File: config.mk
export PLATFORM = asap7
export DESIGN_NAME = jk_universal_register
export DESIGN_NICKNAME = d
export VERILOG_FILES = /design/src/rtl/jk_universal_register.sv
export SDC_FILE = /design/constraint.sdc
export NUM_CORES = 1
export LEC_CHECK = 0
export ABC_CLOCK_PERIOD_IN_PS = 200
export BUFFER_PORTS_ARGS = -buffer_cell BUFx4_ASAP7_75t_R
export CORE_UTILIZATION = 30
export CORNER = TC
export DETAILED_ROUTE_END_ITERATION = 10
export GPL_ROUTABILITY_DRIVEN = 0
export HOLD_SLACK_MARGIN = 6.0
export REMOVE_ABC_BUFFERS = 1
export SYNTH_ARGS = -nofsm -noshare
export SYNTH_HDL_FRONTEND = slang
export SYNTH_SLANG_ARGS = --single-unit
export TNS_END_PERCENT = 1
File: constraint.sdc
# times in ps, capacitances in fF
create_clock -name i_clk -period 200 [get_ports i_clk]
set_input_delay 30 -clock i_clk [delete_from_list [all_inputs] [get_ports i_clk]]
set_output_delay 30 -clock i_clk [all_outputs]
set_load 2 [all_outputs]
File: src/rtl/jk_universal_register.sv
// WIDTH-bit register with per-bit JK semantics plus hold, load, shift, modulo count and clear.
// Everything is synchronous to i_clk; i_rst is a synchronous active-high clear.
module jk_universal_register #(
    parameter int WIDTH   = 4,
    parameter int MODULUS = 16
) (
    input  logic             i_clk,
    input  logic             i_rst,
    input  logic             i_en,
    input  logic [2:0]       i_mode,
    input  logic [WIDTH-1:0] i_d,
    input  logic [WIDTH-1:0] i_j,
    input  logic [WIDTH-1:0] i_k,
    input  logic             i_sin,
    output logic [WIDTH-1:0] o_q,
    output logic [WIDTH-1:0] o_qbar,
    output logic             o_sout,
    output logic             o_wrap
);

    localparam logic [WIDTH-1:0] C_MAX = WIDTH'(MODULUS - 1);

    localparam logic [2:0] M_HOLD  = 3'b000;
    localparam logic [2:0] M_LOAD  = 3'b001;
    localparam logic [2:0] M_JK    = 3'b010;
    localparam logic [2:0] M_SHR   = 3'b011;
    localparam logic [2:0] M_SHL   = 3'b100;
    localparam logic [2:0] M_UP    = 3'b101;
    localparam logic [2:0] M_DOWN  = 3'b110;
    localparam logic [2:0] M_CLEAR = 3'b111;

    logic [WIDTH-1:0] r_q;
    logic             r_sout;
    logic             r_wrap;

    logic [WIDTH-1:0] w_jk;
    logic [WIDTH-1:0] w_shr;
    logic [WIDTH-1:0] w_shl;
    logic [WIDTH-1:0] w_q_next;
    logic             w_sout_next;
    logic             w_wrap_next;

    // Every bit sees the pre-edge Q: next = J&~Q | ~K&Q
    generate
        for (genvar gi = 0; gi < WIDTH; gi++) begin : g_jk
            assign w_jk[gi] = (i_j[gi] & ~r_q[gi]) | (~i_k[gi] & r_q[gi]);
        end
    endgenerate

    generate
        if (WIDTH == 1) begin : g_shift_1
            assign w_shr = i_sin;
            assign w_shl = i_sin;
        end else begin : g_shift_n
            assign w_shr = {i_sin, r_q[WIDTH-1:1]};
            assign w_shl = {r_q[WIDTH-2:0], i_sin};
        end
    endgenerate

    always_comb begin
        w_q_next    = r_q;
        w_sout_next = r_sout;
        w_wrap_next = 1'b0;
        if (i_en) begin
            case (i_mode)
                M_HOLD:  w_q_next = r_q;
                M_LOAD:  w_q_next = i_d;
                M_JK:    w_q_next = w_jk;
                M_SHR: begin
                    w_q_next    = w_shr;
                    w_sout_next = r_q[0];
                end
                M_SHL: begin
                    w_q_next    = w_shl;
                    w_sout_next = r_q[WIDTH-1];
                end
                M_UP: begin
                    // Out-of-range values (>= MODULUS) also wrap to zero
                    if (r_q >= C_MAX) begin
                        w_q_next    = '0;
                        w_wrap_next = 1'b1;
                    end else begin
                        w_q_next = r_q + 1'b1;
                    end
                end
                M_DOWN: begin
                    if (r_q == '0) begin
                        w_q_next    = C_MAX;
                        w_wrap_next = 1'b1;
                    end else begin
                        w_q_next = r_q - 1'b1;
                    end
                end
                M_CLEAR: w_q_next = '0;
                default: w_q_next = r_q;
            endcase
        end
    end

    always_ff @(posedge i_clk) begin
        if (i_rst) begin
            r_q    <= '0;
            r_sout <= 1'b0;
            r_wrap <= 1'b0;
        end else begin
            r_q    <= w_q_next;
            r_sout <= w_sout_next;
            r_wrap <= w_wrap_next;
        end
    end

    assign o_q    = r_q;
    assign o_qbar = ~r_q;
    assign o_sout = r_sout;
    assign o_wrap = r_wrap;

endmodule

* Word level (Yosys, flattened, before mapping)
Cells that the tools add are included.
** Word-level totals
- Register bits :: 6
- Input bits :: 19
- Output and inout bits :: 10
- Word-level logic and storage cells :: 49
** Cells by class
- Add/subtract/negate cells :: 2
- Magnitude comparators :: 1
- Eq/ne operators :: 7
- Multiplexer cells :: 7
- Bitwise logic cells :: 23
- Reductions and logical operators :: 6
** Operator list (number)
- one-hot mux 4 bit (7 select lines) :: 1
- == test 3 bit, second input constant :: 4
- NOT 1 bit :: 10
- bitwise AND 1 bit :: 8
- 2-to-1 mux 4 bit :: 2
- == test 3 x 2 -> 1 bit, second input constant :: 2
- adder 4 x 1 -> 4 bit, second input constant :: 1
- greater-or-equal comparator 4 bit, second input constant :: 1
- zero test 4 bit :: 1
- NOT 4 bit :: 1
- bitwise OR 1 bit :: 4
- one-hot mux 1 bit (2 select lines) :: 2
- AND reduction 2 bit :: 2
- subtractor 4 x 1 -> 4 bit, second input constant :: 1
- == test 3 x 1 -> 1 bit, second input constant :: 1
- zero test 3 bit :: 1
- 2-to-1 mux 1 bit :: 2
- nonzero test 2 bit :: 1
- OR reduction 2 bit :: 1

* Depth between registers and ports, before layout
Gate-level depths: netlist (run 1).
- Word-level depth :: 4
- Mapped depth :: 6

* Worst setup path after synthesis (run 1)
No wires, ideal clock.
- Kind :: register to register
- Start :: reg r_q[0] (netlist: o_q[0])
- End :: reg r_q[1] (netlist: o_q[1])
- Library setup time :: 20.1 ps
- Arrival time :: 213.6 ps
- Data required time :: 179.9 ps
- Slack :: -33.8 ps
- Stages on the path, launching flop included :: 7
- Path buffers :: 1
- Period minus slack after synthesis :: 233.8 ps
- Cell sequence :: DFFHQNx1 -> BUFx2 -> XNOR2x2 -> OR3x1 -> AND3x1 -> NOR2x1 -> OA211x2
** On the way
- Longest elaborated chain between the ends :: 3
- Elaborated cells on any way between the ends :: 7
** Ends and longest elaborated chain
- start: declaration :: line 32 : logic [WIDTH-1:0] r_q;
- start signal: assignment :: line 106 : r_q <= w_q_next;
- adder 4 x 1 -> 4 bit (tied with other cells) :: line 83 : w_q_next = r_q + 1'b1;
- 2-to-1 mux 4 bit (on tied branches) :: line 79, 87
- one-hot mux 4 bit (7 select lines) * :: line 65 : case (i_mode)
Mark *: on every way between the ends. The rest lies on a longest branch, timed or not.
A chain may end at the register's enable or synchronous reset.

* Worst setup path after layout (run 1)
Ends and elaborated chain as after synthesis.

==> summary.txt, run 1 <==
Outcome
  • Status: finished with violations
  • Failing checks: setup timing

Power and ir drop
  • Switch share: 32.3%
  • Pwr dens: approximately 9000 nW/um2
  • Combinational Power Share: 55.3%
  • Clock power share: 17.6%
  • Internal: 0.000108 W
  • Leakage power total: 18.5 nW
  • P_sw: 0.0000514 W
  • Sequential share of power: 27.1%
  • Maximum VDD drop: 2.21 mV

GRT
  • Grt peak-use layer: M2
  • GR Util M2: 11.9%
  • GRT Residual Overflow: 0
  • Vias in the first global route: 1091
  • Largest net degree at the start of global routing: 9
  • Tot GR Track Use: 5.63%
  • M4 global-route usage: 2.15%
  • First-pass GRT wire length: 473 um
  • M3 Resource Use GR: 11.6%

Placed design
  • Number of port buffers: 28
  • Detailed Place HPWL: 233 um
  • Placed Cells: 183

Timing
  • Clock skew: approximately 2.2 ps
  • Max Slew Vio Count: 0
  • Fin. Hold Viols: 0
  • Final min period: 215 ps
  • Fmax achieved: 4650 MHz
  • TNS Setup: -50.8 ps
  • Final number of setup-violating endpoints: 5
  • Slew @ Worst Pin: 47.3 ps
  • Slew headroom: 85.2%
  • WHS: approximately 33 ps
  • RSZ-0062 raised after global routing: yes
  • Setup slack after layout: -15.2 ps
  • Final period util: 108%

Logic synthesis
  • Cells after synthesis: 97
  • Mapped cell area: 10.8 um2
  • Yosys reg bits: 6
  • Biggest area consumer among synthesized cells: DFFHQNx1
  • Top post-synthesis cells by area: DFFHQNx1 16%, OA21x2 9.5%, AND3x1 6.5%
  • Mean Syn Cell Area: ~0.11 um2
  • Top-area cell type share of the netlist area: 16.3%
  • Post-synthesis sequential area ratio: 16.3%
  • Ys Warns: 1
  • Post-synth cell types: 31

Clock network
  • Reg clk slew, reported paths: 14 ps
  • H-tree levels: 1
  • Worst-Skew Late Latency: between 30 and 40 ps
  • Clock sink count: 6
  • Clock Tree Buf Depth: 2
  • CTS tree: built
  • Root Driver: BUFx2
  • TritonCTS buffer count: 3
  • CTS Hold Bufs: 0

Worst setup path
  • Crit Path Max Fanout: 6
  • CP Launch Type: flop
  • Slowest Stage Delay on Critical Path: roughly 60 ps
  • Critical Path Sink Type: flop
  • Buf/Inv on CP: 1
  • WS Path Type: flop to flop
  • Crit path from: o_q[0]
  • R2R Path Start: o_q[0]
  • Critical-path top delay cell: DFFHQNx2
  • CP Data Required Time: about 230 ps
  • Top delay family on crit path: flip-flops
  • Worst EP arrival: roughly 240 ps
  • Crit-path cells: BUFx6f, XNOR2x2, OR3x1, AND3x1, NOR2x1, OA211x2

Route
  • Residual DRC: 0
  • Vias per inst: 5.68
  • Total Wirelength: between 200 and 300 um
  • WL/cell: 1.46 um
  • DR iter-0 viols: 9
  • Post-DRT Antenna Nets: 0
  • Vias after detailed routing: 1080
  • DRT Pass-1 Iters: 2

Floorplanning
  • Die W: 7.99 um
  • I/O pin total: 29
  • Site Rows: 21
  • Die ar.: approximately 64 um2
  • Starting Density: 31.9%
  • Die height: 7.99 um
  • Core box area: 33.7 um2

Job
  • Max-Cap Viols: 0

Cells and area
  • Layout cell share with drive strength beyond 1: roughly two thirds
  • NumNets Final: between 150 and 200
  • Multi-input logic area: between 7 and 8 um2
  • Filler instances: between 150 and 200
  • ANT cells: 0
  • Area delta synth->final: 61.7%
  • Sequential cell area: approximately 1.8 um2
  • Final std cells w/o fill: 190

Hold path
  • Hold path startpoint: i_k[0]
  • HP Class: input port to flop
placed cells by master (no fill, tap or decap), drive strengths merged, types with 2 or more instances in the layout:
cell,synthesis,final
OA21,10,10
AND2,7,7
INV,12,12
OR3,7,7
AND3,10,10
OAI22,2,2
NAND2,4,4
AND4,2,2
OAI21,2,2
DFFHQN,6,6
BUF,5,56
NOR2,5,5
AO32,4,4
AO21,7,7
OR2,3,3
OA211,5,5
power groups by stage:
stage / registers, W / clock network, W / logic, W
3_5_place_dp: 0.0000439 / 0 / 0.0000778
3_3_place_gp: 0.0000439 / 0 / 0.0000775
4_1_cts: 0.0000424 / 0.0000288 / 0.0000833
5_1_grt: 0.0000434 / 0.0000296 / 0.0000914
2_1_floorplan: 0.0000464 / 0 / 0.0000388
6_report: 0.0000431 / 0.0000281 / 0.0000882
final cells by class:
class	count	area share, %
Multi-Input combinational cell	74	44.6
Timing Repair Buffer	53	32.4
Tap cell	42	7.04
Inverter	12	4.44
Clock buffer	3	1.26
Sequential cell	6	10.3
Yosys cell counts (all sizes together):
master and instances:
INV 12, AND3 10, OA21 10, AND2 7, AO21 7, OR3 7
DFFHQN 6, BUF 5, NOR2 5, OA211 5, AO32 4, NAND2 4
OR2 3, AND4 2, OAI21 2, OAI22 2, AO221 1, AO222 1
NAND3 1, OA31 1, OR4 1, XNOR2 1
tightest hold or removal path, cell delays in order:
cell     delay (ps)
BUFx4            20
OAI21x1           8
AO32x1           24
registers in the layout, summed over array words and instances (netlist names):
| name | cells |
|---|---|
| o_sout | 1 |
| o_q | 4 |
| o_wrap | 1 |
routing by layer:
layer | routed length, um | part of all wire (%)
M2 | 108 | 39
M7 | 0 | 0
M5 | 11 | 4.0
M4 | 24 | 8.6
M6 | 0 | 0
M3 | 134 | 48
stage by stage:
| stage | power [W] | setup slack, ps | cell area, um2 | utilization, % |
|---|---|---|---|---|
| finish | 0.000159 | -15.2 | 17.4 | 51.6 |
| global route | 0.000164 | -20.9 | 17.4 | 51.6 |
| CTS | 0.000154 | -12.4 | 16.9 | 50.0 |
| detailed placement | 0.000122 | -18.3 | 16.1 | 47.7 |
| global placement | 0.000121 | -18.3 | 16.1 | 47.7 |
| floorplan | 0.0000852 | -42.9 | 10.1 | - |
cells by family (layout without fill, tap and decap cells):
family | after synthesis | in the layout | synth area share (%)
DFF | 6 | 6 | 16.3
and+or+nand+nor | 40 | 40 | 34.7
xor gates and xnor gates | 1 | 1 | 1.49
AOI/OAI and AO/OA | 33 | 33 | 34.8
buffers and inverters | 17 | 68 | 12.7
path summary, 6_finish.rpt:
check                 to  slack [ps]  cells after the start
setup / recovery  o_q[1]         -15                      6
hold / removal    o_q[0]          33                      3
setup reg to reg  o_q[1]         -15                      6
hold reg to reg   o_sout          83                      2
what timing repair did:
action,in CTS,in global routing
resized for setup,11,17
setup buffers,4,0
setup endpoints to repair,8,10
hold endpoints to repair,0,0
pin swaps,10,1
No activity file was read; power rests on OpenSTA's default activity.
==> inputs of run 2 (changes only) <==
--- a/config.mk
+++ b/config.mk
@@ -7,12 +7,14 @@
 export LEC_CHECK = 0
 export ABC_CLOCK_PERIOD_IN_PS = 200
 export BUFFER_PORTS_ARGS = -buffer_cell BUFx4_ASAP7_75t_R
+export CAP_MARGIN = 20
 export CORE_UTILIZATION = 30
 export CORNER = TC
 export DETAILED_ROUTE_END_ITERATION = 10
 export GPL_ROUTABILITY_DRIVEN = 0
 export HOLD_SLACK_MARGIN = 6.0
 export REMOVE_ABC_BUFFERS = 1
+export SKIP_CTS_REPAIR_TIMING = 1
 export SYNTH_ARGS = -nofsm -noshare
 export SYNTH_HDL_FRONTEND = slang
 export SYNTH_SLANG_ARGS = --single-unit
==> summary.txt, run 2 (synthesis gave the netlist of run 1 again) <==
Cells and area
  • Max reg flops: 4 (unchanged)
  • Commonest non-fill, non-tap cell in the layout: BUFx4 (unchanged)
  • Filler instances: 181 (unchanged)
  • Area delta synth->final: 60.4% (was 61.7%)
  • Layout cell share with drive strength beyond 1: 65.8% (was 65.5%)
  • ANT cells: 0 (unchanged)
  • Most frequent cells in the layout: 22 x BUFx4, 16 x BUFx3, 10 x OA21x2, 10 x BUFx6f, 8 x AND3x1 (was 22 x BUFx4, 18 x BUFx3, 10 x OA21x2, 10 x BUFx6f, 8 x AND3x1)
  • NumNets Final: 167 (was 169)
  • Layout Utilization: 51.3% (was 51.6%)
  • Final instance area: 17.3 um2 (was 17.4 um2)

Power and ir drop
  • Leakage power total: 18.3 nW (was 18.5 nW)
  • P_sw: 0.0000511 W (was 0.0000514 W)
  • Internal: 0.000107 W (was 0.000108 W)
  • Sequential share of power: 27.7% (was 27.1%)
  • Tot Pwr: 0.000158 W (was 0.000159 W)
  • Maximum VDD drop: 2.20 mV (was 2.21 mV)
  • Switch share: 32.4% (was 32.3%)
  • Pwr dens: 9150 nW/um2 (was 9160 nW/um2)
  • Clock power share: 17.9% (was 17.6%)
  • Combinational Power Share: 54.4% (was 55.3%)

Route
  • Length of routed wiring on M2: 105 um (was 108 um)
  • DR iter-0 viols: 13 (was 9)
  • Routed M3 length: 125 um (was 134 um)
  • Total Wirelength: 267 um (was 278 um)
  • WL/cell: 1.42 um (was 1.46 um)
  • Vias after detailed routing: 1088 (was 1080)
  • Post-DRT Antenna Nets: 0 (unchanged)
  • WL M4: 25 um (was 24 um)
  • DRT Pass-1 Iters: 3 (was 2)
  • Residual DRC: 0 (unchanged)
  • Vias per inst: 5.79 (was 5.68)

GRT
  • GRT Residual Overflow: 0 (unchanged)
  • Vias in the first global route: 1068 (was 1091)
  • Tot GR Track Use: 5.44% (was 5.63%)
  • First-pass GRT wire length: 458 um (was 473 um)
  • Largest net degree at the start of global routing: 9 (unchanged)

Timing
  • Fin. Hold Viols: 0 (unchanged)
  • RSZ-0062 raised after global routing: yes (unchanged)
  • Final min period: 219 ps (was 215 ps)
  • Slew @ Worst Pin: 46.8 ps (was 47.3 ps)
  • Max Slew Vio Count: 0 (unchanged)
  • Setup slack after layout: -19.2 ps (was -15.2 ps)
  • Final number of setup-violating endpoints: 6 (was 5)
  • Final period util: 110% (was 108%)
  • Slew headroom: 85.4% (was 85.2%)
  • Clock skew: 2.25 ps (was 2.19 ps)
  • TNS Setup: -54.7 ps (was -50.8 ps)
  • Fmax achieved: 4560 MHz (was 4650 MHz)

Placed design
  • Number of port buffers: 28 (unchanged)
  • Detailed Place HPWL: 233 um (unchanged)
  • Placed Area: 16.1 um2 (unchanged)
  • Setup WS pre-CTS: -18.3 ps (unchanged)

Floorplanning
  • Die ar.: 63.8 um2 (unchanged)
  • Die W: 7.99 um (unchanged)
  • Starting Density: 31.9% (unchanged)
  • Die height: 7.99 um (unchanged)
  • Core box area: 33.7 um2 (unchanged)
  • I/O pin total: 29 (unchanged)
  • Site Rows: 21 (unchanged)

Clock network
  • H-tree levels: 1 (unchanged)
  • Clock sink count: 6 (unchanged)
  • Worst-Skew Late Latency: 36 ps (about the same)
  • Clock Tree Buf Depth: 2 (unchanged)
  • CTS tree: built (unchanged)
  • TritonCTS buffer count: 3 (unchanged)
  • Reg clk slew, reported paths: 14 ps (about the same)
  • Root Driver: BUFx2 (unchanged)

Worst setup path
  • CP Capture Point: o_q[1] (unchanged)
  • Crit. path cell count: 6 (unchanged)
  • R2R Path Start: o_q[0] (unchanged)
  • Worst R2R Path Depth: 6 (unchanged)
  • Crit Path Max Fanout: 4 (was 6)
  • Critical-path top delay cell: DFFHQNx2 (unchanged)
  • Worst EP arrival: 246 ps (was 241 ps)
  • Critical Path Sink Type: flop (unchanged)
  • Crit-path cells: BUFx6f, XNOR2x2, OR3x1, AND3x1, NOR2x1, OA211x2 (unchanged)
  • Top delay family on crit path: flip-flops (unchanged)
  • Capturing point of the worst reg2reg path: o_q[1] (unchanged)
  • CP Data Required Time: 226 ps (about the same)
  • Slowest Stage Delay on Critical Path: 66 ps (was 62 ps)
  • Crit path from: o_q[0] (unchanged)
  • CP Launch Type: flop (unchanged)
  • Buf/Inv on CP: 1 (unchanged)
  • FF-to-FF setup slack: -19 ps (was -15 ps)
  • WS Path Type: flop to flop (unchanged)

Outcome
  • Failing checks: setup timing (unchanged)
  • Status: finished with violations (unchanged)

Job
  • Max-Cap Viols: 0 (unchanged)

Hold path
  • HP Class: input port to flop (unchanged)
-- run 2: cell count changes in the layout (fill, tap and decap cells not counted), sizes merged --
| cell | change |
|---|---|
| BUF | -2 |
-- run 2: how the worst min path moves through the flow --
stage	start	to	cells after the start
2_1_floorplan	i_k[0]	o_q[0]	2
3_3_place_gp	i_k[0]	o_q[0]	3
3_5_place_dp	i_k[0]	o_q[0]	3
4_1_cts	i_k[0]	o_q[0]	3
5_1_grt	i_k[0]	o_q[0]	3
6_report	i_k[0]	o_q[0]	3
-- run 2: layout make-up --
type | instances | area, um2 | share of cell area, %
sequential | 6 | 1.79 | 10.4
tap | 42 | 1.22 | 7.09
multi-input combinational | 74 | 7.81 | 45.3
inverter | 12 | 0.758 | 4.39
clock buffer | 3 | 0.219 | 1.27
timing repair buffer | 51 | 5.45 | 31.6
-- run 2: tightest hold or removal path, stage by stage --
cell and delay, ps:
BUFx4 20, OAI21x1 8, AO32x1 24
-- run 2: power by group through the flow --
stage          combinational (W)   clock, W  sequential (W)
2_1_floorplan          0.0000388          0       0.0000464
3_3_place_gp           0.0000775          0       0.0000439
3_5_place_dp           0.0000778          0       0.0000439
4_1_cts                0.0000779  0.0000288       0.0000429
5_1_grt                0.0000893  0.0000296       0.0000440
6_report               0.0000859  0.0000282       0.0000437
-- run 2: metrics by stage --
stage	hold slack, ps	std cells
4_1_cts	33.5	186
3_3_place_gp	73.7	183
6_report	32.3	188
5_1_grt	32.5	188
3_5_place_dp	74.2	183
2_1_floorplan	50.2	92
-- run 2: metal layers --
| layer | track usage, % | share of wire, % | vias up |
|---|---|---|---|
| M5 | 1.73 | 4.1 | 0 |
| M2 | 11.7 | 39 | 554 |
| M7 | 0 | 0 | - |
| M4 | 2.22 | 9.4 | 16 |
| M1 | - | - | 450 |
| M6 | 0 | 0 | 0 |
| M3 | 10.9 | 47 | 68 |
==> inputs of run 3 (changes only) <==
--- a/config.mk
+++ b/config.mk
@@ -5,14 +5,15 @@
 export SDC_FILE = /design/constraint.sdc
 export NUM_CORES = 1
 export LEC_CHECK = 0
-export ABC_CLOCK_PERIOD_IN_PS = 200
+export ABC_CLOCK_PERIOD_IN_PS = 241
 export BUFFER_PORTS_ARGS = -buffer_cell BUFx4_ASAP7_75t_R
 export CAP_MARGIN = 20
-export CORE_UTILIZATION = 30
+export CORE_UTILIZATION = 44
 export CORNER = TC
 export DETAILED_ROUTE_END_ITERATION = 10
 export GPL_ROUTABILITY_DRIVEN = 0
 export HOLD_SLACK_MARGIN = 6.0
+export PLACE_DENSITY = 0.72
 export REMOVE_ABC_BUFFERS = 1
 export SKIP_CTS_REPAIR_TIMING = 1
 export SYNTH_ARGS = -nofsm -noshare
==> constraint.sdc (replaced) <==
# times in ps, capacitances in fF
create_clock -name i_clk -period 241 [get_ports i_clk]
set_input_delay 36.15 -clock i_clk [delete_from_list [all_inputs] [get_ports i_clk]]
set_output_delay 36.15 -clock i_clk [all_outputs]
set_load 2 [all_outputs]
==> summary.txt, run 3 (synthesis gave the netlist of run 1 again) <==
Power and ir drop
  • Pwr dens: 7970 nW/um2 (was 9150 nW/um2)
  • Leakage power total: 13.4 nW (was 18.3 nW)
  • Maximum VDD drop: 2.91 mV (was 2.20 mV)

Cells and area
  • Max reg flops: 4 (unchanged)
  • Area delta synth->final: 33.6% (was 60.4%)
  • Layout Utilization: 60.2% (was 51.3%)
  • ANT cells: 0 (unchanged)
  • NumNets Final: 146 (was 167)
  • Layout cell share with drive strength beyond 1: 54.4% (was 65.8%)
  • Commonest non-fill, non-tap cell in the layout: BUFx4 (unchanged)
  • Most frequent cells in the layout: 28 x BUFx4, 10 x OA21x2, 8 x AND3x1 (was 22 x BUFx4, 16 x BUFx3, 10 x OA21x2, 10 x BUFx6f, 8 x AND3x1)
  • Final instance area: 14.4 um2 (was 17.3 um2)
  • Filler instances: 154 (was 181)

Route
  • Total Wirelength: 252 um (was 267 um)
  • Vias after detailed routing: 1027 (was 1088)
  • DR iter-0 viols: 8 (was 13)
  • DRT Pass-1 Iters: 2 (was 3)
  • WL/cell: 1.57 um (was 1.42 um)
  • Residual DRC: 0 (unchanged)
  • Vias per inst: 6.38 (was 5.79)
  • Post-DRT Antenna Nets: 0 (unchanged)

Clock network
  • Clock Tree Buf Depth: 2 (unchanged)
  • TritonCTS buffer count: 3 (unchanged)
  • Reg clk slew, reported paths: 13 ps (was 14 ps)
  • CTS tree: built (unchanged)
  • Root Driver: BUFx2 (unchanged)
  • Worst-Skew Late Latency: 36 ps (about the same)
  • Clock sink count: 6 (unchanged)
  • H-tree levels: 1 (unchanged)

Job
  • Max-Cap Viols: 0 (unchanged)

Placed design
  • Number of port buffers: 28 (unchanged)
  • Placed Area: 14.2 um2 (was 16.1 um2)
  • Detailed Place HPWL: 204 um (was 233 um)

Timing
  • Slew @ Worst Pin: 81.3 ps (was 46.8 ps)
  • Fmax achieved: 4320 MHz (was 4560 MHz)
  • Slew headroom: 74.6% (was 85.4%)
  • Final min period: 232 ps (was 219 ps)
  • Final period util: 96.1% (was 110%)
  • Clock skew: 2.11 ps (was 2.25 ps)
  • RSZ-0062 raised after global routing: no (was yes)
  • Max Slew Vio Count: 0 (unchanged)
  • Fin. Hold Viols: 0 (unchanged)
  • Final number of setup-violating endpoints: 0 (was 6)

Worst setup path
  • Crit-path cells: NOR2x1, AND3x1, AO32x1, OR4x1, OA21x2 (was BUFx6f, XNOR2x2, OR3x1, AND3x1, NOR2x1, OA211x2)
  • Crit Path Max Fanout: 9 (was 4)
  • Buf/Inv on CP: 0 (was 1)
  • FF-to-FF setup slack: 9 ps (was -19 ps)
  • Slowest Stage Delay on Critical Path: 83 ps (was 66 ps)
  • CP Launch Type: flop (unchanged)
  • CP Data Required Time: 272 ps (was 226 ps)
  • Top delay family on crit path: simple AND/OR/NAND/NOR gates (was flip-flops)
  • Worst EP arrival: 263 ps (was 246 ps)
  • WS Path Type: flop to flop (unchanged)
  • Critical-path top delay cell: DFFHQNx1 (was DFFHQNx2)
  • Critical Path Sink Type: flop (unchanged)

GRT
  • First-pass GRT wire length: 415 um (was 458 um)
  • Largest net degree at the start of global routing: 10 (was 9)
  • GRT Residual Overflow: 0 (unchanged)
  • Vias in the first global route: 977 (was 1068)
  • Tot GR Track Use: 6.61% (was 5.44%)

Hold path
  • HP Class: input port to flop (unchanged)

Floorplanning
  • Starting Density: 45.1% (was 31.9%)
  • Die W: 6.95 um (was 7.99 um)
  • Die ar.: 48.2 um2 (was 63.8 um2)
  • I/O pin total: 29 (unchanged)
  • Die height: 6.95 um (was 7.99 um)
  • Site Rows: 18 (was 21)
  • Core box area: 23.9 um2 (was 33.7 um2)

Outcome
  • Status: finished, final reports clean (was finished with violations)
run 3: cell count changes in the layout (fill, tap and decap cells not counted), sizes merged:
| cell | before | now |
|---|---|---|
| BUF | 54 | 33 |
run 3: final cells by class:
cell class | instances | area, um2 | share of cell area (%)
Clock buffer | 3 | 0.219 | 1.52
Inverter | 12 | 0.685 | 4.77
Multi-Input combinational cell | 74 | 7.64 | 53.1
Sequential cell | 6 | 1.75 | 12.2
Tap cell | 36 | 1.05 | 7.30
Timing Repair Buffer | 30 | 3.03 | 21.1
run 3: metal layers:
layer	wire length (um)	vias up	share of wire, %	GRT usage [%]
M6	0	0	0	0
M2	92	528	37	14.2
M5	11	0	4.4	3.48
M1	-	408	-	-
M7	0	-	0	0
M3	115	77	46	12.1
M4	32	14	13	2.89
run 3: worst reg2reg max path: cells and delay by family (launching register included):
kind	cells	stage delay [ps]
compound gates	2	55
flops	1	83
simple gates	3	89
run 3: per-stage QoR:
stage	TNS, ps	std cells	power, W	hold slack, ps	setup WS, ps
5_1_grt	0	161	0.000118	39.6	4.20
3_5_place_dp	0	158	0.0000920	80.4	8.33
4_1_cts	0	161	0.000115	40.4	11.2
6_report	0	161	0.000115	40.0	9.29
2_1_floorplan	-1.85	92	0.0000707	56.4	-1.85
3_3_place_gp	0	158	0.0000917	79.9	12.1
run 3: worst paths after layout:
path,cells past startpoint,endpoint,start
setup / recovery,5,o_q[3],o_q[0]
hold / removal,3,o_q[0],i_k[0]
setup reg to reg,5,o_q[3],o_q[0]
hold reg to reg,2,o_sout,o_sout
run 3: where the power goes:
part,switching (W),total (W),internal (W)
Sequential,0.00000402,0.0000364,0.0000324
Clock,0.0000106,0.0000232,0.0000126
Combinational,0.0000237,0.0000549,0.0000312
